**src/rtl/seven_seg_scroll_ascii.sv**
```systemverilog
// Multiplexed ASCII driver for common-anode seven-segment banks.
// Presents a runtime message buffer as static, scroll-left, scroll-right or blinking text.
module seven_seg_scroll_ascii #(
  parameter int DISPLAY_COUNT = 8,
  parameter int MSG_LEN       = 16,
  parameter int REFRESH_DIV   = 100000,
  parameter int STEP_DIV      = 25000000
) (
  input  logic                         clk,
  input  logic                         reset,
  input  logic [8*MSG_LEN-1:0]         message,
  input  logic [$clog2(MSG_LEN+1)-1:0] msg_len,
  input  logic [1:0]                   mode,
  input  logic                         restart,
  output logic [6:0]                   segments,
  output logic [DISPLAY_COUNT-1:0]     enable,
  output logic                         wrap
);
  localparam int LW  = $clog2(MSG_LEN + 1);
  localparam int PW  = $clog2(MSG_LEN + DISPLAY_COUNT + 1);
  localparam int PW1 = PW + 1;
  localparam int IW  = (DISPLAY_COUNT > 1) ? $clog2(DISPLAY_COUNT) : 1;
  localparam int RW  = (REFRESH_DIV > 1) ? $clog2(REFRESH_DIV) : 1;
  localparam int SW  = (STEP_DIV > 1) ? $clog2(STEP_DIV) : 1;

  typedef enum logic [1:0] {
    MODE_STATIC = 2'b00,
    MODE_LEFT   = 2'b01,
    MODE_RIGHT  = 2'b10,
    MODE_BLINK  = 2'b11
  } mode_t;

  logic [IW-1:0]  scan_idx;
  logic [RW-1:0]  refresh_cnt;
  logic [SW-1:0]  step_cnt;
  logic [PW-1:0]  offset;
  logic           blank_phase;
  mode_t          mode_q;

  logic [LW-1:0]  len_c;
  logic [PW-1:0]  period;
  logic           refresh_tc;
  logic           step_tc;
  logic           resync;
  logic [PW1-1:0] pos_sum;
  logic [PW-1:0]  pos;
  logic [7:0]     ch;
  logic [6:0]     glyph;
  logic [PW-1:0]  offset_n;
  logic [SW-1:0]  step_n;
  logic           blank_n;
  logic           wrap_n;

  // Active-low glyphs, bit0=a .. bit6=g; lowercase folds onto the uppercase set.
  function automatic logic [6:0] font(input logic [7:0] c);
    logic [7:0] u;
    u = (c >= 8'h61 && c <= 8'h7A) ? (c - 8'h20) : c;
    case (u)
      "0": return 7'h40;
      "1": return 7'h79;
      "2": return 7'h24;
      "3": return 7'h30;
      "4": return 7'h19;
      "5": return 7'h12;
      "6": return 7'h02;
      "7": return 7'h78;
      "8": return 7'h00;
      "9": return 7'h10;
      "A": return 7'h08;
      "B": return 7'h03;
      "C": return 7'h46;
      "D": return 7'h21;
      "E": return 7'h06;
      "F": return 7'h0E;
      "G": return 7'h42;
      "H": return 7'h09;
      "I": return 7'h79;
      "J": return 7'h61;
      "K": return 7'h09;
      "L": return 7'h47;
      "N": return 7'h2B;
      "O": return 7'h23;
      "P": return 7'h0C;
      "Q": return 7'h18;
      "R": return 7'h2F;
      "S": return 7'h12;
      "T": return 7'h07;
      "U": return 7'h41;
      "X": return 7'h09;
      "Y": return 7'h11;
      "-": return 7'h3F;
      "_": return 7'h77;
      default: return 7'h7F;
    endcase
  endfunction

  // Window lookup: the digit under scan shows virtual position (offset + DC-1-idx) mod P.
  always_comb begin
    len_c      = (msg_len > LW'(MSG_LEN)) ? LW'(MSG_LEN) : msg_len;
    period     = PW'(len_c) + PW'(DISPLAY_COUNT);
    refresh_tc = (refresh_cnt == RW'(REFRESH_DIV - 1));
    step_tc    = (step_cnt == SW'(STEP_DIV - 1));
    resync     = restart || (mode_t'(mode) != mode_q);
    pos_sum    = {1'b0, offset} + PW1'(DISPLAY_COUNT - 1) - PW1'(scan_idx);
    pos        = (pos_sum >= {1'b0, period}) ? PW'(pos_sum - {1'b0, period}) : PW'(pos_sum);
    ch         = 8'h20;
    if (pos < PW'(len_c)) begin
      for (int i = 0; i < MSG_LEN; i++) begin
        if (pos == PW'(i)) ch = message[8*(MSG_LEN-1-i) +: 8];
      end
    end
    glyph = font(ch);
  end

  // Offset, step timer and blink phase; resync beats a coincident tick.
  always_comb begin
    offset_n = offset;
    blank_n  = 1'b0;
    wrap_n   = 1'b0;
    step_n   = step_tc ? '0 : step_cnt + 1'b1;
    if (resync) begin
      offset_n = '0;
      step_n   = '0;
    end else begin
      case (mode_q)
        MODE_LEFT: begin
          if (len_c == '0 || offset >= period) begin
            offset_n = '0;
          end else if (step_tc) begin
            if (offset == period - 1'b1) begin
              offset_n = '0;
              wrap_n   = 1'b1;
            end else begin
              offset_n = offset + 1'b1;
            end
          end
        end
        MODE_RIGHT: begin
          if (len_c == '0 || offset >= period) begin
            offset_n = '0;
          end else if (step_tc) begin
            if (offset == '0) begin
              offset_n = period - 1'b1;
              wrap_n   = 1'b1;
            end else begin
              offset_n = offset - 1'b1;
            end
          end
        end
        MODE_BLINK: begin
          offset_n = '0;
          blank_n  = step_tc ? ~blank_phase : blank_phase;
        end
        default: offset_n = '0;
      endcase
    end
  end

  always_ff @(posedge clk) begin
    if (reset) begin
      scan_idx    <= '0;
      refresh_cnt <= '0;
      step_cnt    <= '0;
      offset      <= '0;
      blank_phase <= 1'b0;
      mode_q      <= mode_t'(mode);
      segments    <= 7'h7F;
      enable      <= '1;
      wrap        <= 1'b0;
    end else begin
      refresh_cnt <= refresh_tc ? '0 : refresh_cnt + 1'b1;
      if (refresh_tc)
        scan_idx <= (scan_idx == IW'(DISPLAY_COUNT - 1)) ? '0 : scan_idx + 1'b1;
      step_cnt    <= step_n;
      offset      <= offset_n;
      blank_phase <= blank_n;
      mode_q      <= mode_t'(mode);
      wrap        <= wrap_n;
      enable      <= ~(DISPLAY_COUNT'(1) << scan_idx);
      segments    <= blank_phase ? 7'h7F : glyph;
    end
  end
endmodule

```
**config.mk**
```make
export PLATFORM = ihp-sg13g2
export DESIGN_NAME = seven_seg_scroll_ascii
export DESIGN_NICKNAME = d
export VERILOG_FILES = /design/src/rtl/seven_seg_scroll_ascii.sv
export SDC_FILE = /design/constraint.sdc
export NUM_CORES = 1
export LEC_CHECK = 0
export BUFFER_PORTS_ARGS = -buffer_cell sg13g2_buf_2
export CORE_MARGIN = 22
export CORE_UTILIZATION = 25
export DETAILED_ROUTE_END_ITERATION = 6
export HOLD_SLACK_MARGIN = 0.12
export PLACE_DENSITY = 0.5
export SYNTH_ARGS = -nofsm -noshare
export SYNTH_HDL_FRONTEND = slang
export SYNTH_SLANG_ARGS = --single-unit
```
**constraint.sdc**
```tcl
create_clock -name clk -period 2.8 [get_ports clk]
set_input_delay 0.14 -clock clk [delete_from_list [all_inputs] [get_ports clk]]
set_output_delay 0.14 -clock clk [all_outputs]
set_load 0.02 [all_outputs]
```
Word level (Yosys, flattened, before mapping)
Memory sizes are Yosys's and may differ from the RTL's. A register that Yosys moved wholly into a read port is not among the register bits.
Index checks and enable logic that the tools add are counted.

word-level totals
  input port bits = 138
  bits in read-only memories = 896
  bits in registers = 62
  memories = 1
  logic and storage cells = 102
  output and inout bits = 16

operators by class
  add/sub/neg operators = 11
  reduce and logical (&&, ||, !) cells = 12
  equal/unequal tests = 25
  order comparisons = 6
  shifts and indexed selects = 1
  bitwise logic cells = 3
  mux-type cells = 35

memories
  memory           depth  width  read ports  clocked after Yosys merged registers in  wr ports  line  text
  (no name shown)  128    7      1           1                                        0         58    case (u)

operators with widths
  cell                                                  count
  two-way mux 8 bit                                     18
  == test 5 x 4 -> 1 bit (second input constant)        8
  two-way mux 5 bit                                     8
  adder 25 x 1 -> 25 bit (second input constant)        1
  == test 25 bit (second input constant)                1
  == test 5 x 3 -> 1 bit (second input constant)        4
  adder 17 x 1 -> 17 bit (second input constant)        1
  == test 17 bit (second input constant)                1
  zero test 5 bit                                       3
  == test 5 x 2 -> 1 bit (second input constant)        2
  one-hot mux 5 bit (2 select lines)                    1
  subtractor 5 x 1 -> 5 bit (second input constant)     2
  OR reduction 3 bit                                    3
  >= comparator 8 x 7 -> 1 bit (second input constant)  1
  <= comparator 8 x 7 -> 1 bit (second input constant)  1
  inverter 8 bit                                        1
  left shift 1 x 3 -> 8 bit (first input constant)      1
  subtractor 8 x 6 -> 8 bit (second input constant)     1
  adder 5 x 3 -> 6 bit (second input constant)          1
  >= comparator 6 x 5 -> 1 bit                          1
  two-way mux 1 bit                                     6
  != test 3 bit (second input constant)                 2
  subtractor 6 x 3 -> 6 bit                             1
  adder 5 x 1 -> 5 bit (second input constant)          1
  other kinds (19)                                      23

Longest topological paths before layout
Gate-level depths: netlist of the first run.

  word-level depth = 27
  mapped depth = 24
  mapped depth without buffers = 16

Least setup slack after synthesis of the first run
OpenSTA, ideal clock, no wires.

  path type = reg2reg
  start point = register offset[0]
  end point = register segments[6]
  arrival = 2564 ps
  library setup time = 127 ps
  path slack = 109 ps
  required time = 2673 ps
  clock period less this slack = 2691 ps
  path buffers = 7
  stages on the path, launching flop included = 23
  cells stage by stage = dfrbpq_1 nor2b_1 buf_2 a21o_1 mux2_1 a22oi_1 buf_4 a21oi_1 or3_1 buf_8 a221oi_1 buf_4 buf_2 mux2_1 a22oi_1 nand4_1 buf_1 buf_4 and2_1 o21ai_1 o21ai_1 a221oi_1 a22oi_1

between the ends
  longest elaborated chain between the ends = 26
  elaborated cells between the ends (all ways) = 45
  classes of those cells = add/sub (4); order compare (4); eq/ne (15); mux (19); reduce/logical (3)

RTL lines
  what                                                                                 line  text
  from (decl)                                                                          36    logic [PW-1:0] offset;
  from (signal assigned)                                                               175   offset <= offset_n;
  adder 5 x 3 -> 6 bit (*)                                                             104   pos_sum = {1'b0, offset} + PW1'(DISPLAY_COUNT - 1) - PW1'(scan_idx);
  subtractor 6 x 3 -> 6 bit (*)                                                        104
  subtractor 5 bit / >= comparator 6 x 5 -> 1 bit (equally long branches)              105   pos = (pos_sum >= {1'b0, period}) ? PW'(pos_sum - {1'b0, period}) : PW'(pos_sum);
  two-way mux 5 bit (*)                                                                105
  zero test 5 bit                                                                      109   if (pos == PW'(i)) ch = message[8*(MSG_LEN-1-i) +: 8];
  two-way mux 8 bit (16 in a row)                                                      109
  two-way mux 8 bit (*)                                                                107   if (pos < PW'(len_c)) begin
  >= comparator 8 x 7 -> 1 bit / <= comparator 8 x 7 -> 1 bit (equally long branches)  57    u = (c >= 8'h61 && c <= 8'h7A) ? (c - 8'h20) : c;
  logical AND 1 bit                                                                    57
  two-way mux 8 bit (*)                                                                57
  OR reduction 3 bit (no source line)                                                  --
  to (decl)                                                                            15    output logic [6:0] segments,

Every way passes the cells marked *; elsewhere a longest branch is shown, timed or not.
A chain may end at the register's enable or synchronous reset.

Worst setup path after layout of the first run
  start point = register offset[0]
  end point = register segments[3]

The elaborated chain is that of the path after synthesis.

==> metrics.txt, run 1 <==
outcome complete, but fails checks; failing checks max-fanout violations, negative setup slack; final setup vio count 7; first-pass GRT wire length about 48,000 µm; area share of the largest cell type after synthesis about 30%; register bit total from synthesis about 70; Detailed Route WL between 30,000 and 40,000 µm; ranking of synthesized cells by area dfrbpq_1 (29%), nor2_1 (7.4%), xnor2_1 (5.8%); die height about 260 µm; Power, Total between 3 and 4 mW; clock tree root driver cell buf_8; synthesized area 11,500 µm²; synth warn 1; fin crit share 108%; core outline area around 45,000 µm²; Slew headroom 89.2%; max-fanout violation count 1; Port Buffers 153; Remaining DRCs 0; routed wl Metal4 roughly 900 µm; GPL Wtd Cong approximately 0.50; CP delay by family, top compound AO/OA/AOI/OAI gates; Synth top cells by count nor2_1 (117), nand2_1 (78), dfrbpq_1 (69); largest family of logic cells by synthesized area simple AND/OR/NAND/NOR gates; fin crit period around 3000 ps; Slew Viols, Final 0; share of layout cells above drive strength 1 around 22%; most common flop cell mapped by yosys dfrbpq_1; tapcell count 0; max incr delay on CP between 300 and 400 ps; Detail Placement HPWL 27,000 µm; Critical Path Stages 21; xor-xnor portion of the synthesized cell area 8.82%; top sig layer Metal5; Setup WS post-layout -211 ps; Unique masters post-synth 40; Critical Path AT about 3200 ps; Max Fanout on Critical Path 6; fmax about 0.33 GHz; die area 66,900 µm²; WHS Path Cells 3; Metal2 WL 18,200 µm; H-tree levels 4; GRT Overall Usage 6.21%; DIE WIDTH between 200 and 300 µm; RSZ-0062 raised after global routing yes; io pins approximately 150; Hold Slack ~130 ps; FP Rows 56; Overflow after GRT 0; PD cells between 150 and 200 nW/µm²; vias per cell 5.44; via count ~7,300; CP Buf/Inv Count 6; clock latency on the worst-skew pair roughly 300 ps; Metal3 wire len ~13,000 µm; maximum vdd drop between 3000 and 4000 µV; CP max-delay cell or4_1; register area share after synthesis 29.3%; CTS tree done; largest net degree at the start of global routing 17; crit-path cells buf_2, nand2b_2, a22oi_1, a221oi_1, buf_2, a22oi_1, a21oi_2, or3_1, buf_8, a221oi_1, buf_2, nor3_1, o21ai_1, nand4_1, or4_1, buf_8, buf_2, nand2b_1, a221oi_1, o21ai_1, a22oi_1; CP startpoint kind register; synth-to-layout area growth 40.0%; Starting Density roughly a quarter; FILL cells a little over 3,000; Fin. Hold Viols 0; nets 1,480; clk buf depth 2; Worst Hold Class in -> reg; post-synthesis simple-gate area fraction roughly a third; Inserted Clock Buffers 17; Synth area leader dfrbpq_1; ANT cells 0; Final ANT Viol Nets 0; WL/cell 23.9 µm; Max Cap Viol 0; Worst Max-Slew Pin Slew around 270 ps; DRT iter0 DRCs roughly 410; CP Data Required Time 2960 ps; Cells after Synth slightly below 900; TritonRoute pass-1 iters 4; clk sinks 69; CP Class reg -> reg; compound-gate portion of the synthesized area 16.8%; most frequent cell on the critical path buf_2; Reg clk slew, reported paths ~30 ps; mean post-synth cell area 13.0 µm²; worst r2r path cells 21; Fin Clk Skew about 12 ps; initial antenna violation count 0; TNS Setup -1150 ps; mux cell area share after synthesis ~3%; Setup crit end kind register; count leader, synth nor2_1; Lkg Pwr about 1900 nW; number of global-route vias before repair between 7,000 and 8,000
-- state kept, by name, indices dropped and copies added (netlist names) --
register,cells
scan_idx,3
segments,7
step_cnt,25
enable,8
wrap,1
mode_q,2
refresh_cnt,17
blank_phase,1
offset,5
-- logic make-up after synthesis --
kind of cell / after synthesis
XOR/XNOR: 70
AO/OA/AOI/OAI: 187
multiplexers: 18
flip-flops: 69
AND/OR/NAND/NOR: 421
other: 1
buffers and inverters: 119
-- cell usage in the layout, fill, tap and decap left out, types with 8 or more instances in the layout --
cell / netlist / routed
buf_8: 5 / 20
a21oi_2: 5 / 12
nand4_1: 16 / 16
xnor2_1: 46 / 46
buf_16: 1 / 16
dfrbpq_1: 69 / 67
tiehi: 1 / 69
nand2b_1: 24 / 22
a21oi_1: 58 / 51
buf_2: 29 / 198
xor2_1: 24 / 24
nor3_1: 41 / 36
nand3_1: 41 / 41
nand2_1: 78 / 78
and3_1: 10 / 10
buf_4: 17 / 13
and2_1: 30 / 26
buf_1: 28 / 218
o21ai_1: 51 / 51
inv_1: 36 / 46
or2_1: 8 / 8
nand3b_1: 10 / 10
a221oi_1: 19 / 19
nor2_1: 117 / 113
mux2_1: 17 / 17
a22oi_1: 44 / 44
nor3_2: 3 / 8
nor2_2: 6 / 10
a21o_1: 10 / 10
-- path summary, 6_finish.rpt --
| path | from | endpoint | slack [ps] |
|---|---|---|---|
| min | restart | wrap$_SDFF_PP0_ | 130 |
| min reg2reg | step_cnt[0]$_SDFF_PP0_ | step_cnt[0]$_SDFF_PP0_ | 290 |
| max reg2reg | offset[0]$_SDFFE_PP0P_ | segments[3]$_SDFF_PP1_ | -210 |
| max | offset[0]$_SDFFE_PP0P_ | segments[3]$_SDFF_PP1_ | -210 |
-- what timing repair did --
| item | CTS | global route |
|---|---|---|
| gates cloned | 0 | 0 |
| hold buffers | 2 | 0 |
| setup buffers | 39 | 17 |
| gates resized for setup | 38 | 21 |
| hold endpoints to repair | 2 | 0 |
| endpoints found under the setup margin | 7 | 7 |
| pin swaps | 42 | 32 |
-- through the flow --
step	std cells	instance area [µm²]	util [%]	worst slack (ps)
floorplan	953	12000	-	109
global placement	1267	14600	32.1	-239
detailed placement	1267	14600	32.1	-224
CTS	1335	15900	35.0	-78.8
global route	1351	16100	35.5	-417
finish	1351	16100	35.5	-211
-- area by class of cell --
| type | count | area [µm²] | share of cell area, % |
|---|---|---|---|
| multi-input combinational | 696 | 7180 | 44.5 |
| timing repair buffer | 450 | 4050 | 25.1 |
| sequential | 69 | 3380 | 21.0 |
| clock buffer | 17 | 749 | 4.64 |
| tie | 69 | 501 | 3.10 |
| inverter | 39 | 223 | 1.38 |
| clock inverter | 11 | 59.9 | 0.371 |
-- worst register-to-register path: stages, from the launching register on --
cell and delay (ps):
dfrbpq_1 170, buf_2 80, nand2b_2 120, a22oi_1 120, a221oi_1 110, buf_2 120
a22oi_1 170, a21oi_2 110, or3_1 180, buf_8 90, a221oi_1 180, buf_2 150
nor3_1 50, o21ai_1 90, nand4_1 190, or4_1 330, buf_8 110, buf_2 80
nand2b_1 100, a221oi_1 150, o21ai_1 100, a22oi_1 80
-- where the power goes --
part / switching [mW] / internal [mW]
sequential: 0.00531 / 1.33
clock: 0.369 / 0.866
combinational: 0.295 / 0.281
total: 0.669 / 2.47
-- metal layers --
layer	up-vias	track usage [%]
Metal1	3962	-
Metal2	3259	15.8
Metal3	120	9.60
Metal4	2	0.132
Metal5	-	0
Note: power is estimated with default switching activity, not from simulation.
==> run 2, diff against run 1 <==
Settings changed: MAX_ROUTING_LAYER set to Metal4.
Clock period 2.8 ns to 2.7 ns, I/O delays scaled along.
==> run 2 against run 1 <==
- the flow still finishes with violations (max-fanout violations, negative setup slack)
- wire length is 1.3% lower
- non-clock buffer count is 30 lower
- hold slack better by 63 ps
- cell count is 2.2% lower
- die area stayed put
- critical path depth is 3 higher
- first-iteration DRC count is 6.3% lower
- maximum frequency is 1.2% higher
- sequential cell count stayed put
- register-to-register slack worse by 70 ps
==> metrics.txt, run 2 (synthesis results as in run 1) <==
outcome complete, but fails checks; failing checks max-fanout violations, negative setup slack; worst hold start reset; fmax 0.336 GHz (+1.2%); clock latency on the worst-skew pair 300 ps (about the same); PD cells 205 nW/µm² (+5.2%); Metal2 WL 18,000 µm (-1.0%); Max Cap Viol 0 (unchanged); WL/cell 24.1 µm (+0.91%); number of global-route vias before repair 7,524 (+0.040%); R2R Path End segments[6]$_SDFF_PP1_; Biggest register step_cnt; Critical Path AT 3140 ps (-40 ps); initial antenna violation count 0 (unchanged); crit-path cells buf_2, nand2b_2, a22oi_1, a221oi_1, buf_2, a22oi_1, a21oi_2, or3_1, a221oi_1, buf_2, buf_2, buf_1, nor2_1, and2_1, a22oi_1, nand4_1, buf_4, nor3_2, buf_1, buf_1, o21ai_1, o21ai_1, a221oi_1, a22oi_1; routed wl Metal4 892 µm (-0.56%); nets 1,450 (-2.0%); Slew headroom 88.8% (-0.32 points); Fin Clk Skew 11.6 ps (-0.0762 ps); via count 7,326 (-0.23%); Port Buffers 153 (unchanged); Remaining DRCs 0 (unchanged); Lkg Pwr 1910 nW (+1.0%); CP Class reg -> reg; worst reg2reg setup slack -280 ps (-70 ps); share of layout cells above drive strength 1 21.0% (-1.1 points); FP Rows 56 (unchanged); CTS tree done; Starting Density 25.4% (unchanged); Inserted Clock Buffers 17 (unchanged); GPL Wtd Cong 0.597 (+20%); max reg flops 25 (unchanged); core outline area 45,400 µm² (unchanged); DRT iter0 DRCs 388 (-6.3%); DIE WIDTH 259 µm (unchanged); H-tree levels 4 (unchanged); Power, Total 3.24 mW (+2.9%); RSZ-0062 raised after global routing yes; first-pass GRT wire length 48,200 µm (-0.61%); io pins 154 (unchanged); Setup crit end kind register; max-fanout violation count 1 (unchanged); synth-to-layout area growth 37.0%; clk sinks 69 (unchanged); fin crit period 2980 ps (-35.0 ps); WHS Path Cells 3 (unchanged); Detail Placement HPWL 26,900 µm (-0.28%); Reg clk slew, reported paths 30 ps (about the same); Setup WS post-layout -276 ps (-65.0 ps); Placed Instance Area 14,500 µm² (-0.42%); most frequent cells in the layout buf_1 (197), buf_2 (193), nor2_1 (116), nand2_1 (77), tiehi (69); largest net degree at the start of global routing 17 (unchanged); Cell Count, Final, Fillers Out 1,321 (-2.2%); CP startpoint kind register; Final ANT Viol Nets 0 (unchanged); cell area after layout 15,800 µm² (-2.2%); Max Fanout on Critical Path 8 (+2); reg-to-reg startpoint offset[0]$_SDFFE_PP0P_; die area 66,900 µm² (unchanged); max incr delay on CP 200 ps (-130 ps); CP Data Required Time 2860 ps (-100 ps); Detailed Route WL 31,900 µm (-1.3%); maximum vdd drop 15,700 µV (+350%); GRT Overall Usage 8.53% (+2.3 points); CP max-delay cell or3_1; commonest non-fill, non-tap cell in the layout buf_1; Fin. Hold Viols 0 (unchanged); Worst Max-Slew Pin Slew 280 ps (+8.14 ps); Hold Slack 192 ps (+63.0 ps); Worst Hold Class in -> reg; Overflow after GRT 0 (unchanged); Slew Viols, Final 0 (unchanged); final design utilization 34.8% (-0.78 points); die height 259 µm (unchanged); clock tree root driver cell buf_8; tapcell count 0 (unchanged); DP Worst Slack -379 ps (-155 ps); TritonRoute pass-1 iters 5 (+1); worst r2r path cells 24 (+14%); Hold Path Sink scan_idx[0]$_SDFFE_PP0P_; clk buf depth 2 (unchanged); ANT cells 0 (unchanged); top flop regs step_cnt (25), refresh_cnt (17), enable (8); fin crit share 110% (+2.7 points); vias per cell 5.55 (+2.0%); TNS Setup -1720 ps (-577 ps); DP Cell Count 1,261 (-0.47%); Metal3 wire len 13,000 µm (-1.8%); final setup vio count 7 (unchanged)
[run 2: cell types whose count changed in the layout (fill, tap and decap cells not counted), sizes merged]
cell         previous run  this run
buf                   465       434
dlygate4sd3             2         3
[run 2: power by group]
part	internal, mW	switching, mW
registers	1.38	0.00559
clock network	0.897	0.377
logic	0.280	0.298
total	2.55	0.681
[run 2: timing repair]
action,in CTS,in global routing
setup buffers,22,8
hold buffers,3,0
hold endpoints to repair,3,0
endpoints found under the setup margin,7,7
pin swaps,35,20
resized for setup,31,10
[run 2: worst max-delay path, delay by kind of cell (launching register included)]
kind | cells | cell delay [ps]
AOI/OAI and AO/OA | 10 | 1030
buffers and inverters | 8 | 870
and+or+nand+nor | 6 | 770
DFF | 1 | 170
[run 2: how the worst max path moves through the flow]
| stage | startpoint | to | slack (ps) |
|---|---|---|---|
| 6_report | offset[0]$_SDFFE_PP0P_ | segments[6]$_SDFF_PP1_ | -280 |
| 5_1_grt | offset[0]$_SDFFE_PP0P_ | segments[3]$_SDFF_PP1_ | -530 |
| 4_1_cts | offset[1]$_SDFFE_PP0P_ | segments[1]$_SDFF_PP1_ | -190 |
| 3_5_place_dp | offset[0]$_SDFFE_PP0P_ | segments[1]$_SDFF_PP1_ | -380 |
| 3_3_place_gp | offset[0]$_SDFFE_PP0P_ | segments[5]$_SDFF_PP1_ | -370 |
| 2_1_floorplan | offset[0]$_SDFFE_PP0P_ | segments[6]$_SDFF_PP1_ | 9 |
[run 2: layout make-up]
type | instances | area, µm²
Timing Repair Buffer | 420 | 3750
Clock buffer | 17 | 749
Clock inverter | 11 | 59.9
Multi-Input combinational cell | 696 | 7120
Inverter | 39 | 223
Tie cell | 69 | 501
Fill cell | 3107 | 29600
Sequential cell | 69 | 3380
[run 2: per-layer routing]
metal	GRT usage [%]	share of wire, %	up-vias
Metal1	-	-	3902
Metal5	-	0	-
Metal4	0	2.8	0
Metal3	9.50	41	141
Metal2	15.8	57	3283
==> run 3, diff against run 2 <==
Settings changed: ABC_AREA set to 1, PLACE_DENSITY 0.5 to 0.51.
==> run 3 against run 2 <==
- the run still ends with max-fanout violations, negative setup slack unresolved
- register-to-register slack gained 20 ps
- hold slack improved by 67 ps
- maximum frequency rose by 0.78%
- worst setup slack better by 23 ps
==> metrics.txt, run 3 <==
most frequent cells in the layout buf_1 (189), nand2_1 (178), buf_2 (178), inv_1 (97), nor2_1 (90); Port Buffers 153 (unchanged); Max Fanout on Critical Path 8 (unchanged); count leader, synth nand2_1; Critical Path AT 3130 ps (about the same); outcome complete, but fails checks; clk buf depth 2 (unchanged); register bit total from synthesis 69 (unchanged); clock tree root driver cell buf_8; CP Class reg -> reg; failing checks max-fanout violations, negative setup slack; DRT iter0 DRCs 367 (-5.4%); FP Rows 52 (-7.1%); clk sinks 69 (unchanged); area share of the largest cell type after synthesis 34.1% (+4.8 points); vias per cell 5.25 (-5.3%); share of layout cells above drive strength 1 25.1% (+4.0 points); max reg flops 25 (unchanged); fin crit period 2950 ps (-22.9 ps); CP Data Required Time 2880 ps (+20 ps); PD cells 226 nW/µm² (+10%); max incr delay on CP 210 ps (about the same); Inserted Clock Buffers 17 (unchanged); clock latency on the worst-skew pair 300 ps (about the same); core outline area 39,100 µm² (-14%); maximum vdd drop 5300 µV (-66%); RSZ-0062 raised after global routing yes; synthesized area 9920 µm² (-14%); fin crit share 109% (-0.85 points); DP Worst Slack -264 ps (+114 ps); nets 1,422 (-1.9%); Reg clk slew, reported paths 30 ps (about the same); Setup WS post-layout -253 ps (+22.9 ps); die area 59,100 µm² (-12%); die height 243 µm (-6.0%); Detail Placement HPWL 23,600 µm (-12%); CP startpoint kind register; DP Cell Count 1,203 (-4.6%); Cells after Synth 833 (-5.9%); Lkg Pwr 1590 nW (-17%); top flop regs step_cnt (25), refresh_cnt (17), enable (8); cell area after layout 14,400 µm² (-8.8%); max-fanout violation count 1 (unchanged); initial antenna violation count 0 (unchanged); Detailed Route WL 28,800 µm (-9.9%); most common flop cell mapped by yosys dfrbpq_1; synth warn 1 (unchanged); Worst Max-Slew Pin Slew 245 ps (-35.3 ps); largest net degree at the start of global routing 17 (unchanged); DIE WIDTH 243 µm (-6.0%); Worst Hold Class in -> reg; tapcell count 0 (unchanged); Synth top cells by count nand2_1 (204), nor2_1 (105), inv_1 (90); ANT cells 0 (unchanged); Setup crit end kind register; first-pass GRT wire length 42,800 µm (-11%); CTS tree done; io pins 154 (unchanged); number of global-route vias before repair 6,782 (-9.9%); Unique masters post-synth 33 (-18%); WL/cell 22.2 µm (-7.9%); Slew headroom 90.2% (+1.4 points); Placed Instance Area 12,800 µm² (-12%); Max Cap Viol 0 (unchanged); Fin. Hold Viols 0 (unchanged); via count 6,794 (-7.3%); register area share after synthesis 34.1% (+4.8 points); Overflow after GRT 0 (unchanged); GRT Overall Usage 8.70% (+0.17 points); TritonRoute pass-1 iters 5 (unchanged); Slew Viols, Final 0 (unchanged); commonest non-fill, non-tap cell in the layout buf_1; synth-to-layout area growth 45.3%; GPL Wtd Cong 0.758 (+27%); Final ANT Viol Nets 0 (unchanged); mean post-synth cell area 11.9 µm² (-8.6%); final setup vio count 7 (unchanged); Synth area leader dfrbpq_1; Starting Density 25.4% (about the same); most frequent cell on the critical path nand2_2; H-tree levels 4 (unchanged); Biggest register step_cnt; CP max-delay cell dfrbpq_2; fmax 0.339 GHz (+0.78%); Remaining DRCs 0 (unchanged); Fin Clk Skew 7.66 ps (-3.98 ps); Power, Total 3.26 mW (+0.75%); ranking of synthesized cells by area dfrbpq_1 (34%), nand2_1 (15%), nor2_1 (7.7%); Cell Count, Final, Fillers Out 1,293 (-2.1%)
[run 3: cell count changes in the layout (fill, tap and decap cells not counted), sizes merged, moves of 14 or more]
cell / before / now
a21oi: 63 / 41
nand2b: 25 / 11
xnor2: 46 / 16
mux2: 17 / 0
and2: 30 / 3
xor2: 24 / 4
nand2: 78 / 230
inv: 50 / 111
a22oi: 44 / 18
buf: 434 / 393
[run 3: power breakdown]
part	internal, mW	switching [mW]
logic	0.275	0.325
clock network	0.898	0.377
registers	1.38	0.00514
total	2.55	0.707
[run 3: area by class of cell]
type / count / area (µm²)
Fill cell: 2679 / 24700
Tie cell: 69 / 501
Timing Repair Buffer: 380 / 3260
Multi-Input combinational cell: 647 / 5860
Inverter: 100 / 584
Sequential cell: 69 / 3390
Clock buffer: 17 / 749
Clock inverter: 11 / 59.9
[run 3: worst max-delay path, delay by kind of cell, from the launching register on]
| family | cells | cell delay (ps) |
|---|---|---|
| AND/OR/NAND/NOR | 21 | 1640 |
| buffers and inverters | 9 | 660 |
| flip-flops | 1 | 210 |
| AO/OA/AOI/OAI | 2 | 190 |
| XOR/XNOR | 1 | 120 |
[run 3: cells by family (layout without fill, tap and decap cells)]
family                 after synthesis  after routing  synth area share (%)
other                                1             69                0.0732
XOR/XNOR                            20             20                  2.93
AND/OR/NAND/NOR                    520            520                  43.6
AO/OA/AOI/OAI                      107            107                  10.7
flip-flops                          69             69                  34.1
buffers and inverters              116            508                  8.64
[run 3: final timing paths]
| kind | startpoint | endpoint | slack (ps) | cells past startpoint |
|---|---|---|---|---|
| setup / recovery | offset[0]$_SDFFE_PP0P_ | segments[0]$_SDFF_PP1_ | -250 | 33 |
| hold / removal | message[5] | segments[5]$_SDFF_PP1_ | 260 | 6 |
| setup reg to reg | offset[0]$_SDFFE_PP0P_ | segments[0]$_SDFF_PP1_ | -250 | 33 |
| hold reg to reg | refresh_cnt[0]$_SDFF_PP0_ | refresh_cnt[0]$_SDFF_PP0_ | 270 | 1 |
[run 3: metal layers]
metal	part of all wire (%)	global-route usage, %	wire [µm]	vias up
Metal2	50	15.0	14300	3036
Metal4	3.2	0.0596	915	0
Metal1	-	-	-	3617
Metal5	0	-	0	-
Metal3	47	10.5	13500	141
[run 3: timing repair]
item                                    CTS  global route
gates resized for setup                  46            35
pin swaps                                32            42
hold buffers                              4             0
setup buffers                            40            20
endpoints found under the setup margin    7            10
hold endpoints to repair                  5             0
[run 3: per-stage QoR]
step | hold slack, ps | TNS (ps) | utilization [%]
floorplan | 167 | 0 | -
global placement | 243 | -1750 | 32.7
detailed placement | 242 | -1630 | 32.7
CTS | 254 | -733 | 36.1
global route | 283 | -3390 | 36.9
finish | 259 | -1620 | 36.9
